<file path="src/rtl/vegetable_eat_detector_pkg.sv">
// Shared constants for the vegetable eat detector: sprite sizes, playfield
// limits and the eat FSM state encoding.
package vegetable_eat_detector_pkg;

    // Sprite extents in pixels (box spans [pos, pos + size] inclusive)
    localparam int VEGETABLE_SIZE = 16;
    localparam int PIG_SIZE       = 32;

    // Playfield limits
    localparam int MIN_X = 0;
    localparam int MAX_X = 639;
    localparam int MIN_Y = 0;
    localparam int MAX_Y = 479;

    // Eat FSM states; the encoding is visible on dbg_state
    typedef enum logic [1:0] {
        IDLE   = 2'd0,
        ARMED  = 2'd1,
        EATEN  = 2'd2,
        SETTLE = 2'd3
    } state_e;

endpackage

</file>
<file path="src/rtl/vegetable_eat_detector_score_counter.sv">
// Saturating score counter for the vegetable eat detector.
// Build option: define SCORE_BCD_EN for a two-digit BCD score (00..99,
// saturating at 0x99); otherwise the score is binary 0..255, saturating at 255.
module score_counter (
    input  logic       clk,
    input  logic       rst,
    input  logic       clr,
    input  logic       inc,
    output logic [7:0] score
);

    logic [7:0] score_q;
    logic [7:0] score_d;

    // Next score: clear wins over increment; increment stops at the ceiling
    always_comb begin
        score_d = score_q;
        if (clr) begin
            score_d = 8'd0;
        end else if (inc) begin
`ifdef SCORE_BCD_EN
            if (score_q != 8'h99) begin
                if (score_q[3:0] == 4'd9) begin
                    score_d = {score_q[7:4] + 4'd1, 4'd0};
                end else begin
                    score_d = {score_q[7:4], score_q[3:0] + 4'd1};
                end
            end
`else
            if (score_q != 8'hFF) begin
                score_d = score_q + 8'd1;
            end
`endif
        end
    end

    // Score register, cleared by the asynchronous active-low reset
    always_ff @(posedge clk or negedge rst) begin
        if (!rst) begin
            score_q <= 8'd0;
        end else begin
            score_q <= score_d;
        end
    end

    assign score = score_q;

endmodule

</file>
<file path="src/rtl/vegetable_eat_detector.sv">
// Vegetable eat detector: detects overlap of the pig box and the vegetable
// box, counts eats, grows the pig and requests a vegetable relocation.
// Build option: SCORE_BCD_EN selects a BCD score in score_counter.
//
// Handshake: there is no back-pressure. new_round is a single-cycle pulse
// that the vegetable locator must act on in the cycle it is high; hits are
// ignored for SETTLE_CYCLES cycles afterwards while the locator moves it.
module vegetable_eat_detector
    import vegetable_eat_detector_pkg::*;
#(
    parameter int GROWTH_STEP   = 4,
    parameter int GROWTH_MAX    = 64,
    parameter int SETTLE_CYCLES = 4
) (
    input  logic        clk,
    input  logic        rst,
    input  logic        start,
    input  logic [10:0] pigX,
    input  logic [10:0] pigY,
    input  logic [10:0] vegX,
    input  logic [10:0] vegY,
    input  logic [10:0] vegX_end,
    input  logic [10:0] vegY_end,
    output logic        new_round,
    output logic [10:0] pig_growth,
    output logic [7:0]  score,
    output logic        armed,
    output logic [1:0]  dbg_state
);

    localparam int CNT_W = (SETTLE_CYCLES > 1) ? $clog2(SETTLE_CYCLES) : 1;
    localparam logic [CNT_W-1:0] SETTLE_LOAD = CNT_W'(SETTLE_CYCLES - 1);

    state_e             state_q, state_d;
    logic [CNT_W-1:0]   cnt_q, cnt_d;
    logic [10:0]        growth_q, growth_d;
    logic               hit_q, hit_d;
    logic               new_round_q, new_round_d;
    logic               armed_q, armed_d;
    logic               score_clr, score_inc;

    logic [11:0]        pig_x_end, pig_y_end;
    logic [11:0]        growth_sum;
    logic [10:0]        growth_capped;

    // Pig box far corner at 12 bits so a pig near the right/bottom edge
    // cannot wrap around and miss
    always_comb begin
        pig_x_end = {1'b0, pigX} + 12'(PIG_SIZE) + {1'b0, growth_q};
        pig_y_end = {1'b0, pigY} + 12'(PIG_SIZE) + {1'b0, growth_q};
        hit_d     = (pigX <= vegX_end) && (pig_x_end >= {1'b0, vegX}) &&
                    (pigY <= vegY_end) && (pig_y_end >= {1'b0, vegY});
    end

    // Growth after one more eat, clamped to GROWTH_MAX
    always_comb begin
        growth_sum    = {1'b0, growth_q} + 12'(GROWTH_STEP);
        growth_capped = (growth_sum >= 12'(GROWTH_MAX)) ? 11'(GROWTH_MAX)
                                                        : growth_sum[10:0];
    end

    // Next state, settle counter, growth and score controls
    always_comb begin
        state_d   = state_q;
        cnt_d     = cnt_q;
        growth_d  = growth_q;
        score_clr = 1'b0;
        score_inc = 1'b0;
        case (state_q)
            IDLE: begin
                if (start) begin
                    state_d   = ARMED;
                    growth_d  = 11'd0;
                    score_clr = 1'b1;
                end
            end
            ARMED: begin
                if (hit_q) begin
                    state_d   = EATEN;
                    growth_d  = growth_capped;
                    score_inc = 1'b1;
                end
            end
            EATEN: begin
                state_d = SETTLE;
                cnt_d   = SETTLE_LOAD;
            end
            SETTLE: begin
                if (cnt_q == '0) begin
                    state_d = ARMED;
                end else begin
                    cnt_d = cnt_q - 1'b1;
                end
            end
            default: begin
                state_d = IDLE;
            end
        endcase
        new_round_d = (state_d == EATEN);
        armed_d     = (state_d == ARMED);
    end

    // State, counter, growth, hit and registered output flops
    always_ff @(posedge clk or negedge rst) begin
        if (!rst) begin
            state_q     <= IDLE;
            cnt_q       <= '0;
            growth_q    <= 11'd0;
            hit_q       <= 1'b0;
            new_round_q <= 1'b0;
            armed_q     <= 1'b0;
        end else begin
            state_q     <= state_d;
            cnt_q       <= cnt_d;
            growth_q    <= growth_d;
            hit_q       <= hit_d;
            new_round_q <= new_round_d;
            armed_q     <= armed_d;
        end
    end

    score_counter u_score_counter (
        .clk   (clk),
        .rst   (rst),
        .clr   (score_clr),
        .inc   (score_inc),
        .score (score)
    );

    assign new_round  = new_round_q;
    assign armed      = armed_q;
    assign pig_growth = growth_q;
    assign dbg_state  = state_q;

endmodule

</file>
<file path="config.mk">
export PLATFORM = ihp-sg13g2
export DESIGN_NAME = vegetable_eat_detector
export DESIGN_NICKNAME = d
export VERILOG_FILES = /design/src/rtl/vegetable_eat_detector_pkg.sv /design/src/rtl/vegetable_eat_detector_score_counter.sv /design/src/rtl/vegetable_eat_detector.sv
export SDC_FILE = /design/constraint.sdc
export NUM_CORES = 1
export LEC_CHECK = 0
export BUFFER_PORTS_ARGS = -buffer_cell sg13g2_buf_2
export CAP_MARGIN = 20
export CELL_PAD_IN_SITES_DETAIL_PLACEMENT = 0
export CELL_PAD_IN_SITES_GLOBAL_PLACEMENT = 1
export CORE_MARGIN = 20
export CORE_UTILIZATION = 41
export DETAILED_ROUTE_END_ITERATION = 12
export PLACE_DENSITY = 0.85
export SKIP_CTS_REPAIR_TIMING = 1
export SYNTH_ARGS = -nofsm -noshare
export SYNTH_HDL_FRONTEND = slang
export SYNTH_SLANG_ARGS = --single-unit
export TNS_END_PERCENT = 1
</file>
<file path="constraint.sdc">
create_clock -name clk -period 2.5 [get_ports clk]
set_input_delay 0.375 -clock clk [delete_from_list [all_inputs] [get_ports clk]]
set_output_delay 0.375 -clock clk [all_outputs]
set_load 0.05 [all_outputs]
</file>
# After elaboration in Yosys (flattened, before gate mapping)
# Cells that the tools add are included.
# word_totals
reg_bits	26
in_bits	69
out_inout_bits	23
# classes
addsub	7
magnitude_cmp	5
n_eq_ne	9
n_mux	17
reduce_logical	12
# op_table
cell	n
$mux W11	3
$add A11 B6 Y12 const B	2
$add A12 B11 Y12	2
$ge A12 B11 Y1	2
$mux W8	3
$le A11 B11 Y1	2
$pmux W11 S2	1
$add A11 B3 Y12 const B	1
$ge A12 B7 Y1 const B	1
$add A8 B1 Y8 const B	1
$mux W2	4
$ne A8 B8 Y1 const B	1
$pmux W2 S4	1
$reduce_bool A2 Y1	4
$eq A2 B2 Y1 const B	3
$ne A2 B2 Y1 const B	3
$eq A2 B1 Y1 const B	2
$logic_not A2 Y1	2
$mux W1	4
$pmux W2 S2	1
$reduce_and A2 Y1	2
$logic_and A1 B1 Y1	3
$reduce_and A3 Y1	1
$sub A2 B1 Y2 const B	1

# Depth between registers and ports, before layout
# Gate-level depths: netlist of run 1.
# logic_depth
depth_word	6
ltp_mapped	12
depth_no_buf	10

# Hierarchy
# Synthesis of run 1 repeated with hierarchy kept, for this count alone.
# hier_totals
hier_cells	385
hier_area_um2	4450.4
# modules_own_cells
mod	instances	cells_per_inst	area_per_inst_um2	seq_area_each_um2
vegetable_eat_detector	1	341	3701.1	587.9
score_counter	1	44	749.3	391.9

# Worst setup path after synthesis of run 1
# No wires, ideal clock.
# synth_timing
path_type	input to register
from	in pigX[2]
to	reg hit_q
setup_ns	0.138
t_arrival_ns	1.636
t_required_ns	2.362
setup_slack_ns	0.725
stages	12
path_cell_list	buf_8 -> a21o_1 -> a221oi_1 -> or2_1 -> buf_8 -> mux2_1 -> xnor2_1 -> nand2b_1 -> a21oi_1 -> nor3_2 -> nand2_1 -> a221oi_1
# synth_between
elab_chain_cells	6
word_cells_on_any_way	7
classes_between	2 x add/sub; 2 x order compare; 3 x reduce/logical
# synth_rtl
item	line_no	text
from (decl)	vegetable_eat_detector.sv:18	input logic [10:0] pigX,
$add A11 B6 Y12	vegetable_eat_detector.sv:49	pig_x_end = {1'b0, pigX} + 12'(PIG_SIZE) + {1'b0, growth_q};
$add A12 B11 Y12	vegetable_eat_detector.sv:49	
$ge A12 B11 Y1	vegetable_eat_detector.sv:51	hit_d = (pigX <= vegX_end) && (pig_x_end >= {1'b0, vegX}) &&
$logic_and A1 B1 Y1 * (2 in series)	vegetable_eat_detector.sv:51	
$logic_and A1 B1 Y1 *	vegetable_eat_detector.sv:52	(pigY <= vegY_end) && (pig_y_end >= {1'b0, vegY});
via hit_d	vegetable_eat_detector.sv:37	logic hit_q, hit_d;
to (signal assigned)	vegetable_eat_detector.sv:116	hit_q <= hit_d;
to (decl)	vegetable_eat_detector.sv:37	
# Mark *: on every way through the listed nets, which the timed path passes. The rest lies on a longest branch.
# A chain may end at the register's enable or synchronous reset.

# Worst setup path after layout of run 1
# layout_timing
from	reg growth_q[2] (netlist: pig_growth[2])
to	reg hit_q
# layout_between
elab_chain_cells	5
word_cells_on_any_way	7
classes_between	2 x add/sub; 2 x order compare; 3 x reduce/logical
# layout_rtl
item	line_no	text
from (decl)	vegetable_eat_detector.sv:36	logic [10:0] growth_q, growth_d;
from (signal assigned)	vegetable_eat_detector.sv:115	growth_q <= growth_d;
$add A12 B11 Y12	vegetable_eat_detector.sv:49	
$ge A12 B11 Y1	vegetable_eat_detector.sv:51	
$logic_and A1 B1 Y1 (2 in series)	vegetable_eat_detector.sv:51	
$logic_and A1 B1 Y1 *	vegetable_eat_detector.sv:52	
via hit_d	vegetable_eat_detector.sv:37	
# Marks and branches as above.

==> results of run 1 <==
[critical path, stage by stage, from the launching register on]
cell and delay (ns):
dfrbpq_1 0.25, buf_1 0.15, a21o_1 0.13, a221oi_1 0.26, or2_1 0.23, mux2_1 0.19, xnor2_1 0.11, nand2b_1 0.10
a21oi_1 0.07, nor3_2 0.07, nand2_1 0.08, a221oi_1 0.14
[cell usage after synthesis]
cell,number
buf_4,3
or3_1,1
nand3_1,22
a21o_1,7
a221oi_1,18
and2_1,4
a22oi_1,8
nand4_1,6
xor2_1,9
nor2b_1,19
nor3_2,1
buf_1,9
nand2_1,32
tielo,1
and3_1,3
and4_1,2
a21oi_1,27
mux2_1,2
inv_1,37
nor2_1,32
nor3_1,16
buf_8,4
or3_2,1
nand2b_1,16
dfrbpq_1,20
xnor2_1,16
or2_2,1
or4_1,2
or2_1,3
nand3b_1,8
buf_2,1
nor4_1,8
o21ai_1,33
[power by group through the flow]
stage / clock, mW / combinational (mW) / sequential [mW]
2_1_floorplan: 0 / 0.558 / 0.843
3_3_place_gp: 0 / 0.901 / 0.699
3_5_place_dp: 0 / 0.916 / 0.702
4_1_cts: 0.145 / 0.920 / 0.697
5_1_grt: 0.158 / 1.00 / 0.707
6_report: 0.142 / 0.912 / 0.695
[layer usage]
layer,GRT usage (%),part of all wire [%],vias up
Metal1,-,-,1488
Metal5,0,0,-
Metal3,11.64,48,40
Metal2,15.45,50,1211
Metal4,0,1.2,0
[cells by family after synthesis]
family                 Yosys count  synth area share [%]
AND/OR/NAND/NOR                177                 36.45
AO/OA/AOI/OAI                   93                 22.42
XOR/XNOR                        25                 8.292
flip-flops                      20                 22.39
multiplexers                     2                0.8292
other                            1                0.1658
buffers and inverters           54                 9.453
[sequential cells by signal, summed over array words and instances (netlist names)]
signal and flops:
u_score_counter.score 8, armed 1, cnt_q 2, hit_q 1, new_round 1, dbg_state 2, pig_growth 5
[metrics by stage]
| stage | cells | area (µm²) | utilization [%] | hold WS [ns] |
|---|---|---|---|---|
| after floorplan | 377 | 4413 | - | 0.2811 |
| after global placement | 456 | 5053 | 50.05 | 0.2948 |
| after detailed placement | 456 | 5053 | 50.05 | 0.2997 |
| after CTS | 461 | 5126 | 50.77 | 0.3122 |
| after global routing | 461 | 5126 | 50.77 | 0.3317 |
| final | 461 | 5126 | 50.77 | 0.3132 |
[worst max path at each step]
stage                       start  endpoint  slack, ns  depth (start not counted)
floorplan                 pigX[2]     hit_q       0.73                         12
global placement          pigX[2]     hit_q       0.59                         11
detailed placement        pigX[3]     hit_q       0.51                         11
CTS                 pig_growth[2]     hit_q       0.56                         11
global route        pig_growth[2]     hit_q       0.38                         11
finish              pig_growth[2]     hit_q       0.58                         11
[area by class of cell]
cell class / count / area [µm²]
clock buffers: 5 / 72.58
repair buffers: 96 / 852.8
multi-input cells: 297 / 2976
inverters: 37 / 201.4
tie cells: 6 / 43.55
flip-flops and latches: 20 / 979.8
fillers: 663 / 4970
==> results.txt, run 1 <==
Status -> complete, no violations
Netlist cell types -> 33
Setup CP Type -> flop to flop
Post-Syn Area -> 4376 µm²
Sequential share of the synthesized area -> 22.39%
# Taps -> 0
Core area -> 10,100 µm²
Reg clk slew, reported paths -> 0.04 ns
Internal power -> 1.023 mW
Area Growth Syn to Fin -> 17.12%
Drt pass-1 iters -> 4
CTS H-tree depth -> 2
RSZ-0062 raised after global routing -> false
Wire length on Metal2 -> 5.166 mm
Commonest cells after routing, fill and taps aside -> 86 x buf_2, 37 x inv_1, 33 x o21ai_1
Post-Syn Instances -> 372
Hold EP -> cnt_q[1]
Post-route minimum period -> 1.924 ns
Share of cells above drive strength 1 -> 20.39%
Setup Viol. Count Final -> 0
First-pass GRT wire length -> 15.97 mm
CTS tree -> built
Starting Density -> 43.35%
Detailed-route via count -> 2,739
Clk sinks -> 20
Sw Ratio -> 41.50%
Die X -> 143.3 µm
Yosys reg bits -> 20
Congestion Overflow GR -> 0
Final Slew Violations -> 0
Pre-CTS WS -> 0.5094 ns
Detailed Route Iter0 Violations -> 126
Crit. End Element -> flop
Tot Pwr -> 1.749 mW
Skew-Pair Late Insertion Delay -> 0.19 ns
Worst slew margin -> 88.52%
Hold Fails Final Rpt -> 0
Critical path startpoint category -> flop
Pin count of the biggest net entering global routing -> 9
Max Freq -> 0.5198 GHz
Clk root buf -> buf_4
Net switching power -> 725.8 µW
Final nets -> 532
I/O Pins -> 92
Tcrit/Tclk final -> 76.96%
Die area -> 20,540 µm²
Metal4 wire len -> 127 µm
Leak -> 321.8 nW
Worst EP arrival -> 1.97 ns
Pins over their fanout limit -> 0
HPWL Detailed -> 8.885 mm
Routed vias/inst -> 5.941
Routed wire length -> 10.24 mm
Worst hold start -> cnt_q[1]
Setup TNS -> 0 ns
Peak supply drop -> 2.957 mV
Pwr/cell area -> 341.2 nW/µm²
Mean post-synth cell area -> 11.76 µm²
Clock tree buffer depth -> 2
Setup ws final -> 0.5761 ns
Initial antenna violation count -> 0
Metal3 wire length -> 4.948 mm
Worst path required time -> 2.55 ns
Critical Path Fanout Max -> 8
Register share of total power -> 39.7%
Reg2Reg Depth -> 11
Synth area leaders -> dfrbpq_1 22%, o21ai_1 6.8%, a221oi_1 6.0%
Drt drc -> 0
Power share of the clock group -> 8.1%
R2r endpoint -> hit_q
Commonest non-fill, non-tap cell in the layout -> buf_2
Slew at the pin with the worst max-slew slack -> 0.2877 ns
Vias in the first global route -> 2,772
Share of the synthesized area in the top cell type -> 22.39%
I/O Buffers -> 85
DRT antenna net count -> 0
RePlAce Congestion -> 0.5510
Die H -> 143.3 µm
Num CTS Buffers -> 5
Synth Warn # -> 1
Max Clock Skew -> 0.001805 ns
Global-route usage over all layers -> 6.673%
Flop2flop setup slack -> 0.58 ns
Hold WC Path Type -> flop to flop
Logic gate share of total power -> 52.2%
Synth area leader -> dfrbpq_1
Hold Path Stages -> 2
Diode count -> 0
Max_cap viols -> 0
Row cnt -> 26
R2R Path Start -> pig_growth[2]
Drt wl/cell -> 22.21 µm
Note: power is estimated with default switching activity, not from simulation.
==> inputs of run 2 (changes only) <==
--- a/config.mk
+++ b/config.mk
@@ -5,14 +5,15 @@
 export SDC_FILE = /design/constraint.sdc
 export NUM_CORES = 1
 export LEC_CHECK = 0
+export ABC_AREA = 1
 export BUFFER_PORTS_ARGS = -buffer_cell sg13g2_buf_2
 export CAP_MARGIN = 20
 export CELL_PAD_IN_SITES_DETAIL_PLACEMENT = 0
 export CELL_PAD_IN_SITES_GLOBAL_PLACEMENT = 1
 export CORE_MARGIN = 20
-export CORE_UTILIZATION = 41
+export CORE_UTILIZATION = 33
 export DETAILED_ROUTE_END_ITERATION = 12
-export PLACE_DENSITY = 0.85
+export PLACE_DENSITY = 0.76
 export SKIP_CTS_REPAIR_TIMING = 1
 export SYNTH_ARGS = -nofsm -noshare
 export SYNTH_HDL_FRONTEND = slang
==> constraint.sdc (replaced) <==
create_clock -name clk -period 1.67 [get_ports clk]
set_input_delay 0.2505 -clock clk [delete_from_list [all_inputs] [get_ports clk]]
set_output_delay 0.2505 -clock clk [all_outputs]
set_load 0.05 [all_outputs]
==> run 2 against run 1 <==
Effect of this change:
- clock power rose by 51%
- non-clock buffer count down 4
- first-iteration DRC count decreased by 39%
- global-route usage is 0.83 points lower
- register-to-register slack worse by 0.41 ns
- area after synthesis is 7.1% lower
- clock skew grew 0.0027 ns
- final area shrank 3.3%
- via count down 8.5%
- synthesized cell count rose by 5.1%
- flip-flop and latch count is the same
- largest power group unchanged
==> results.txt, run 2 <==
Share of the synthesized area in the top cell type -> 24.11%
Num CTS Buffers -> 5
Post-route minimum period -> 1.499 ns
Synth area leaders -> dfrbpq_1 24%, nand2_1 14%, inv_1 10%
I/O Buffers -> 85
Setup CP Type -> flop to flop
Drt pass-1 iters -> 4
Commonest non-fill, non-tap cell in the layout -> buf_2
Clock tree buffer depth -> 2
Final Slew Violations -> 0
Share of cells above drive strength 1 -> 22.43%
Metal4 wire len -> 114 µm
Max Clock Skew -> 0.004551 ns
Core area -> 11,680 µm²
Critical Path Fanout Max -> 5
Detailed-route via count -> 2,507
Yosys reg bits -> 20
Power share of the clock group -> 8.4%
Design Area, Final -> 4955 µm²
DRT antenna net count -> 0
Leak -> 429.3 nW
Drt wl/cell -> 20.67 µm
Clk sinks -> 20
Worst path required time -> 1.74 ns
HPWL Detailed -> 8.907 mm
Critical path startpoint category -> flop
Logic gate share of total power -> 52.7%
Tot Pwr -> 2.550 mW
Skew-Pair Late Insertion Delay -> 0.19 ns
Netlist cell types -> 30
Status -> complete, no violations
Synth area leader -> dfrbpq_1
Wire length on Metal2 -> 5.273 mm
Top-count cell post-synth -> nand2_1
Die area -> 22,790 µm²
I/O Pins -> 92
Net switching power -> 1.059 mW
Max Freq -> 0.6670 GHz
Commonest cells in the netlist -> 77 x nand2_1, 76 x inv_1, 53 x nor2_1
Routed wire length -> 10.05 mm
Worst EP arrival -> 1.57 ns
Max reg flops -> 8
Die X -> 151.0 µm
Placed inst area -> 4834 µm²
First-pass GRT wire length -> 14.99 mm
Register share of total power -> 38.9%
Worst slew margin -> 90.14%
Pins over their fanout limit -> 0
Global-route usage over all layers -> 5.841%
Final nets -> 557
Peak supply drop -> 5.708 mV
Routed vias/inst -> 5.158
Worst path top cell family by delay -> simple AND/OR/NAND/NOR gates
Drt drc -> 0
CP Buf/Inv Count -> 0
Post-synth top flop -> dfrbpq_1
CTS tree -> built
Die H -> 151.0 µm
Detailed Route Iter0 Violations -> 77
Critical path's slowest cell -> dfrbpq_2
Max_cap viols -> 0
Initial antenna violation count -> 0
Setup Viol. Count Final -> 0
Commonest cells after routing, fill and taps aside -> 85 x buf_2, 76 x inv_1, 75 x nand2_1
# Taps -> 0
Hold WC Path Type -> input pin to asynchronous set/reset pin
Filler Cell Count -> 821
Flop2flop setup slack -> 0.17 ns
Metal3 wire length -> 4.661 mm
Post-Syn Instances -> 391
Post-Syn Area -> 4064 µm²
CTS H-tree depth -> 2
Slew at the pin with the worst max-slew slack -> 0.2472 ns
Row cnt -> 28
Vias in the first global route -> 2,554
Area Growth Syn to Fin -> 21.92%
Mean post-synth cell area -> 10.39 µm²
Clk root buf -> buf_4
Crit. End Element -> flop
Sw Ratio -> 41.53%
Diode count -> 0
Reg clk slew, reported paths -> 0.04 ns
Crit-path cells -> xnor2_1, xnor2_1, nand2_2, nand2_2, nand3_1, nand2_2, nand3_1, xnor2_1, a21oi_1, nor2b_1, nor2b_1, nor2_2
Sequential share of the synthesized area -> 24.11%
DR top layer -> Metal4
Congestion Overflow GR -> 0
Starting Density -> 34.78%
RePlAce Congestion -> 0.5290
Hold Fails Final Rpt -> 0
Crit-path max cell delay -> 0.23 ns
Internal power -> 1.490 mW
Synth Warn # -> 1
Pwr/cell area -> 514.5 nW/µm²
Tcrit/Tclk final -> 89.78%
Pin count of the biggest net entering global routing -> 9
[run 2: metrics by stage]
| step | hold WS (ns) | setup slack (ns) | cells | utilization (%) | setup TNS, ns |
|---|---|---|---|---|---|
| 2_1_floorplan | 0.2868 | 0.1200 | 396 | - | 0 |
| 3_3_place_gp | 0.2880 | 0.03526 | 478 | 41.37 | 0 |
| 3_5_place_dp | 0.2944 | -0.01886 | 478 | 41.37 | -0.01886 |
| 4_1_cts | 0.2775 | 0.05064 | 483 | 41.99 | 0 |
| 5_1_grt | 0.2683 | -0.006174 | 486 | 42.41 | -0.006174 |
| 6_report | 0.2850 | 0.1707 | 486 | 42.41 | 0 |
[run 2: layout make-up]
| class | count | area [µm²] | share of cell area [%] |
|---|---|---|---|
| multi-input cells | 287 | 2615 | 52.76 |
| inverters | 76 | 413.7 | 8.349 |
| repair buffers | 92 | 821.9 | 16.59 |
| clock buffers | 5 | 72.58 | 1.465 |
| flip-flops and latches | 20 | 988.8 | 19.96 |
| tie cells | 6 | 43.55 | 0.8788 |
[run 2: kinds of logic (layout without fill, tap and decap cells)]
family          count (synthesis)  count (layout)  share of synthesized area (%)
other cells                     1               6                         0.1786
simple gates                  198             198                          39.83
xor+xnor                       23              23                          8.215
buf+inv                        83             173                          11.83
compound gates                 66              66                          15.84
flops                          20              20                          24.11
[run 2: final timing paths]
kind / to / startpoint / cells after the start
min in group clk: armed / start / 3
hold / removal: new_round / rst / 1
setup / recovery: hit_q / pig_growth[5] / 12
max in group asynchronous: u_score_counter.score[0] / rst / 2
hold reg to reg: u_score_counter.score[5] / u_score_counter.score[5] / 2
setup reg to reg: hit_q / pig_growth[5] / 12
[run 2: worst register-to-register path: cells and delay by family (launching register included)]
family                    cells  stage delay, ns
DFF                           1            0.23
xor gates and xnor gates      3            0.47
and+or+nand+nor               8            0.60
AOI/OAI and AO/OA             1            0.08
[run 2: per-layer routing]
layer / global-route usage [%] / up-vias
Metal2: 13.73 / 1061
Metal1: - / 1425
Metal4: 0 / 0
Metal5: 0 / -
Metal3: 10.03 / 21
[run 2: power groups by stage]
| stage | Clock (mW) | Sequential [mW] | Combinational, mW |
|---|---|---|---|
| final | 0.214 | 0.993 | 1.34 |
| after global routing | 0.234 | 1.01 | 1.49 |
| after CTS | 0.218 | 0.987 | 1.33 |
| after detailed placement | 0 | 0.994 | 1.32 |
| after global placement | 0 | 0.991 | 1.31 |
| after floorplan | 0 | 1.18 | 0.787 |
==> inputs of run 3 (changes only) <==
--- a/config.mk
+++ b/config.mk
@@ -13,7 +13,7 @@
 export CORE_MARGIN = 20
 export CORE_UTILIZATION = 33
 export DETAILED_ROUTE_END_ITERATION = 12
-export PLACE_DENSITY = 0.76
+export PLACE_DENSITY = 0.8
 export SKIP_CTS_REPAIR_TIMING = 1
 export SYNTH_ARGS = -nofsm -noshare
 export SYNTH_HDL_FRONTEND = slang
==> run 3 against run 2 <==
Effect of this change:
- worst setup slack worse by 0.010 ns
- count of clock-buffer cells in the layout is the same
- sequential power fell by 0.4%
- via count decreased by 0.40%
- core utilization barely moved
- cell count increased by 0.21%
- worst hold slack lost 0.0022 ns
- critical path type unchanged
- largest cell class unchanged
- sequential share of layout area is essentially flat
==> results.txt, run 3 (synthesized netlist as in run 2, its figures left out) <==
Status -> complete, no violations
Clk sinks -> 20
Fin cells -> 487
I/O Pins -> 92
Slew at the pin with the worst max-slew slack -> 0.2271 ns
Final Core Density -> 42.39%
Worst hold start -> start
Leak -> 430.9 nW
Congestion Overflow GR -> 0
Routed wire length -> 9.805 mm
Pin count of the biggest net entering global routing -> 9
R2R Path Start -> pig_growth[4]
Die X -> 151.0 µm
Post-route minimum period -> 1.509 ns
Pre-CTS WS -> 0.04271 ns
RePlAce Congestion -> 0.5191
Critical Path Fanout Max -> 8
Skew-Pair Late Insertion Delay -> 0.18 ns
Diode count -> 0
Critical path startpoint category -> flop
I/O Buffers -> 85
Tot Pwr -> 2.536 mW
Pwr/cell area -> 512.1 nW/µm²
Commonest non-fill, non-tap cell in the layout -> buf_2
Worst path required time -> 1.74 ns
CTS H-tree depth -> 2
HPWL Detailed -> 8.724 mm
Worst path top cell family by delay -> simple AND/OR/NAND/NOR gates
Reg clk slew, reported paths -> 0.04 ns
Area Growth Syn to Fin -> 21.87%
Vias in the first global route -> 2,625
Starting Density -> 34.78%
Worst slew margin -> 90.94%
Hold EP -> dbg_state[0]
RSZ-0062 raised after global routing -> false
Max_cap viols -> 0
Drt drc -> 0
Detailed Route Iter0 Violations -> 105
Max reg flops -> 8
Hold Fails Final Rpt -> 0
Global-route usage over all layers -> 5.765%
Share of cells above drive strength 1 -> 22.18%
Final nets -> 558
First-pass GRT wire length -> 15.08 mm
CTS tree -> built
Crit-path cells -> xnor2_1, buf_1, nand2_1, nand2_1, xor2_1, nand2_1, nand2_1, a21oi_1, nor2_1, nor2_1, nor2_1, nor2_1, nor2b_2, nor2b_1, nor2b_1, nor2_2
Num CTS Buffers -> 5
Initial antenna violation count -> 0
Clock tree buffer depth -> 2
Clk root buf -> buf_4
Setup Viol. Count Final -> 0
Flop2flop setup slack -> 0.16 ns
Hold Path Stages -> 3
Reg2Reg Depth -> 16
Setup TNS -> 0 ns
Placed cell count -> 479
R2r endpoint -> hit_q
Setup ws final -> 0.1607 ns
Setup CP Type -> flop to flop
Drt pass-1 iters -> 5
Crit-path max cell delay -> 0.25 ns
Die area -> 22,790 µm²
Worst EP arrival -> 1.58 ns
DRT antenna net count -> 0
Tcrit/Tclk final -> 90.38%
Final Slew Violations -> 0
Hold WC Path Type -> input pin to flop
Row cnt -> 28
# Taps -> 0
Pins over their fanout limit -> 0
Detailed-route via count -> 2,497
Routed vias/inst -> 5.127
Max Clock Skew -> 0.002551 ns
CP Buf/Inv Count -> 1
Core area -> 11,680 µm²
Drt wl/cell -> 20.13 µm
Crit. End Element -> flop
Critical path's slowest cell -> dfrbpq_2
Peak supply drop -> 6.396 mV
Die H -> 151.0 µm
Max Freq -> 0.6626 GHz
Commonest cells after routing, fill and taps aside -> 85 x buf_2, 77 x nand2_1, 76 x inv_1
## run 3: through the flow
step	cell area [µm²]	hold WS, ns
2_1_floorplan	4101	0.2868
6_report	4953	0.2828
3_5_place_dp	4841	0.2920
3_3_place_gp	4841	0.2952
4_1_cts	4913	0.2769
5_1_grt	4953	0.2657
## run 3: layout make-up
class,count,area [µm²]
Fill cell,803,6731
Clock buffer,5,72.58
Timing Repair Buffer,93,829.2
Tie cell,6,43.55
Sequential cell,20,988.8
Multi-Input combinational cell,287,2605
Inverter,76,413.7
## run 3: tightest hold or removal path: stages
cell    delay, ns
buf_2        0.06
nor3_1       0.04
nor2_1       0.05
## run 3: where the power goes
group / switching (mW) / total [mW] / internal, mW
sequential: 0.110 / 0.989 / 0.878
clock: 0.0977 / 0.208 / 0.110
combinational: 0.839 / 1.34 / 0.501
total: 1.05 / 2.54 / 1.49
## run 3: per-layer routing
layer | GRT usage (%) | vias to the layer above | wire (µm)
Metal5 | 0 | - | 0
Metal4 | 0 | 0 | 99
Metal3 | 9.883 | 18 | 4555
Metal2 | 13.57 | 1050 | 5150
Metal1 | - | 1429 | -
## run 3: how the worst max path moves through the flow
stage	start	to	slack, ns	cells past startpoint
2_1_floorplan	pig_growth[2]	hit_q	0.12	12
3_5_place_dp	pigX[3]	hit_q	0.04	16
6_report	pig_growth[4]	hit_q	0.16	16
4_1_cts	pig_growth[4]	hit_q	0.05	12
5_1_grt	pig_growth[2]	hit_q	0.0007	15
3_3_place_gp	pigX[3]	hit_q	0.03	16
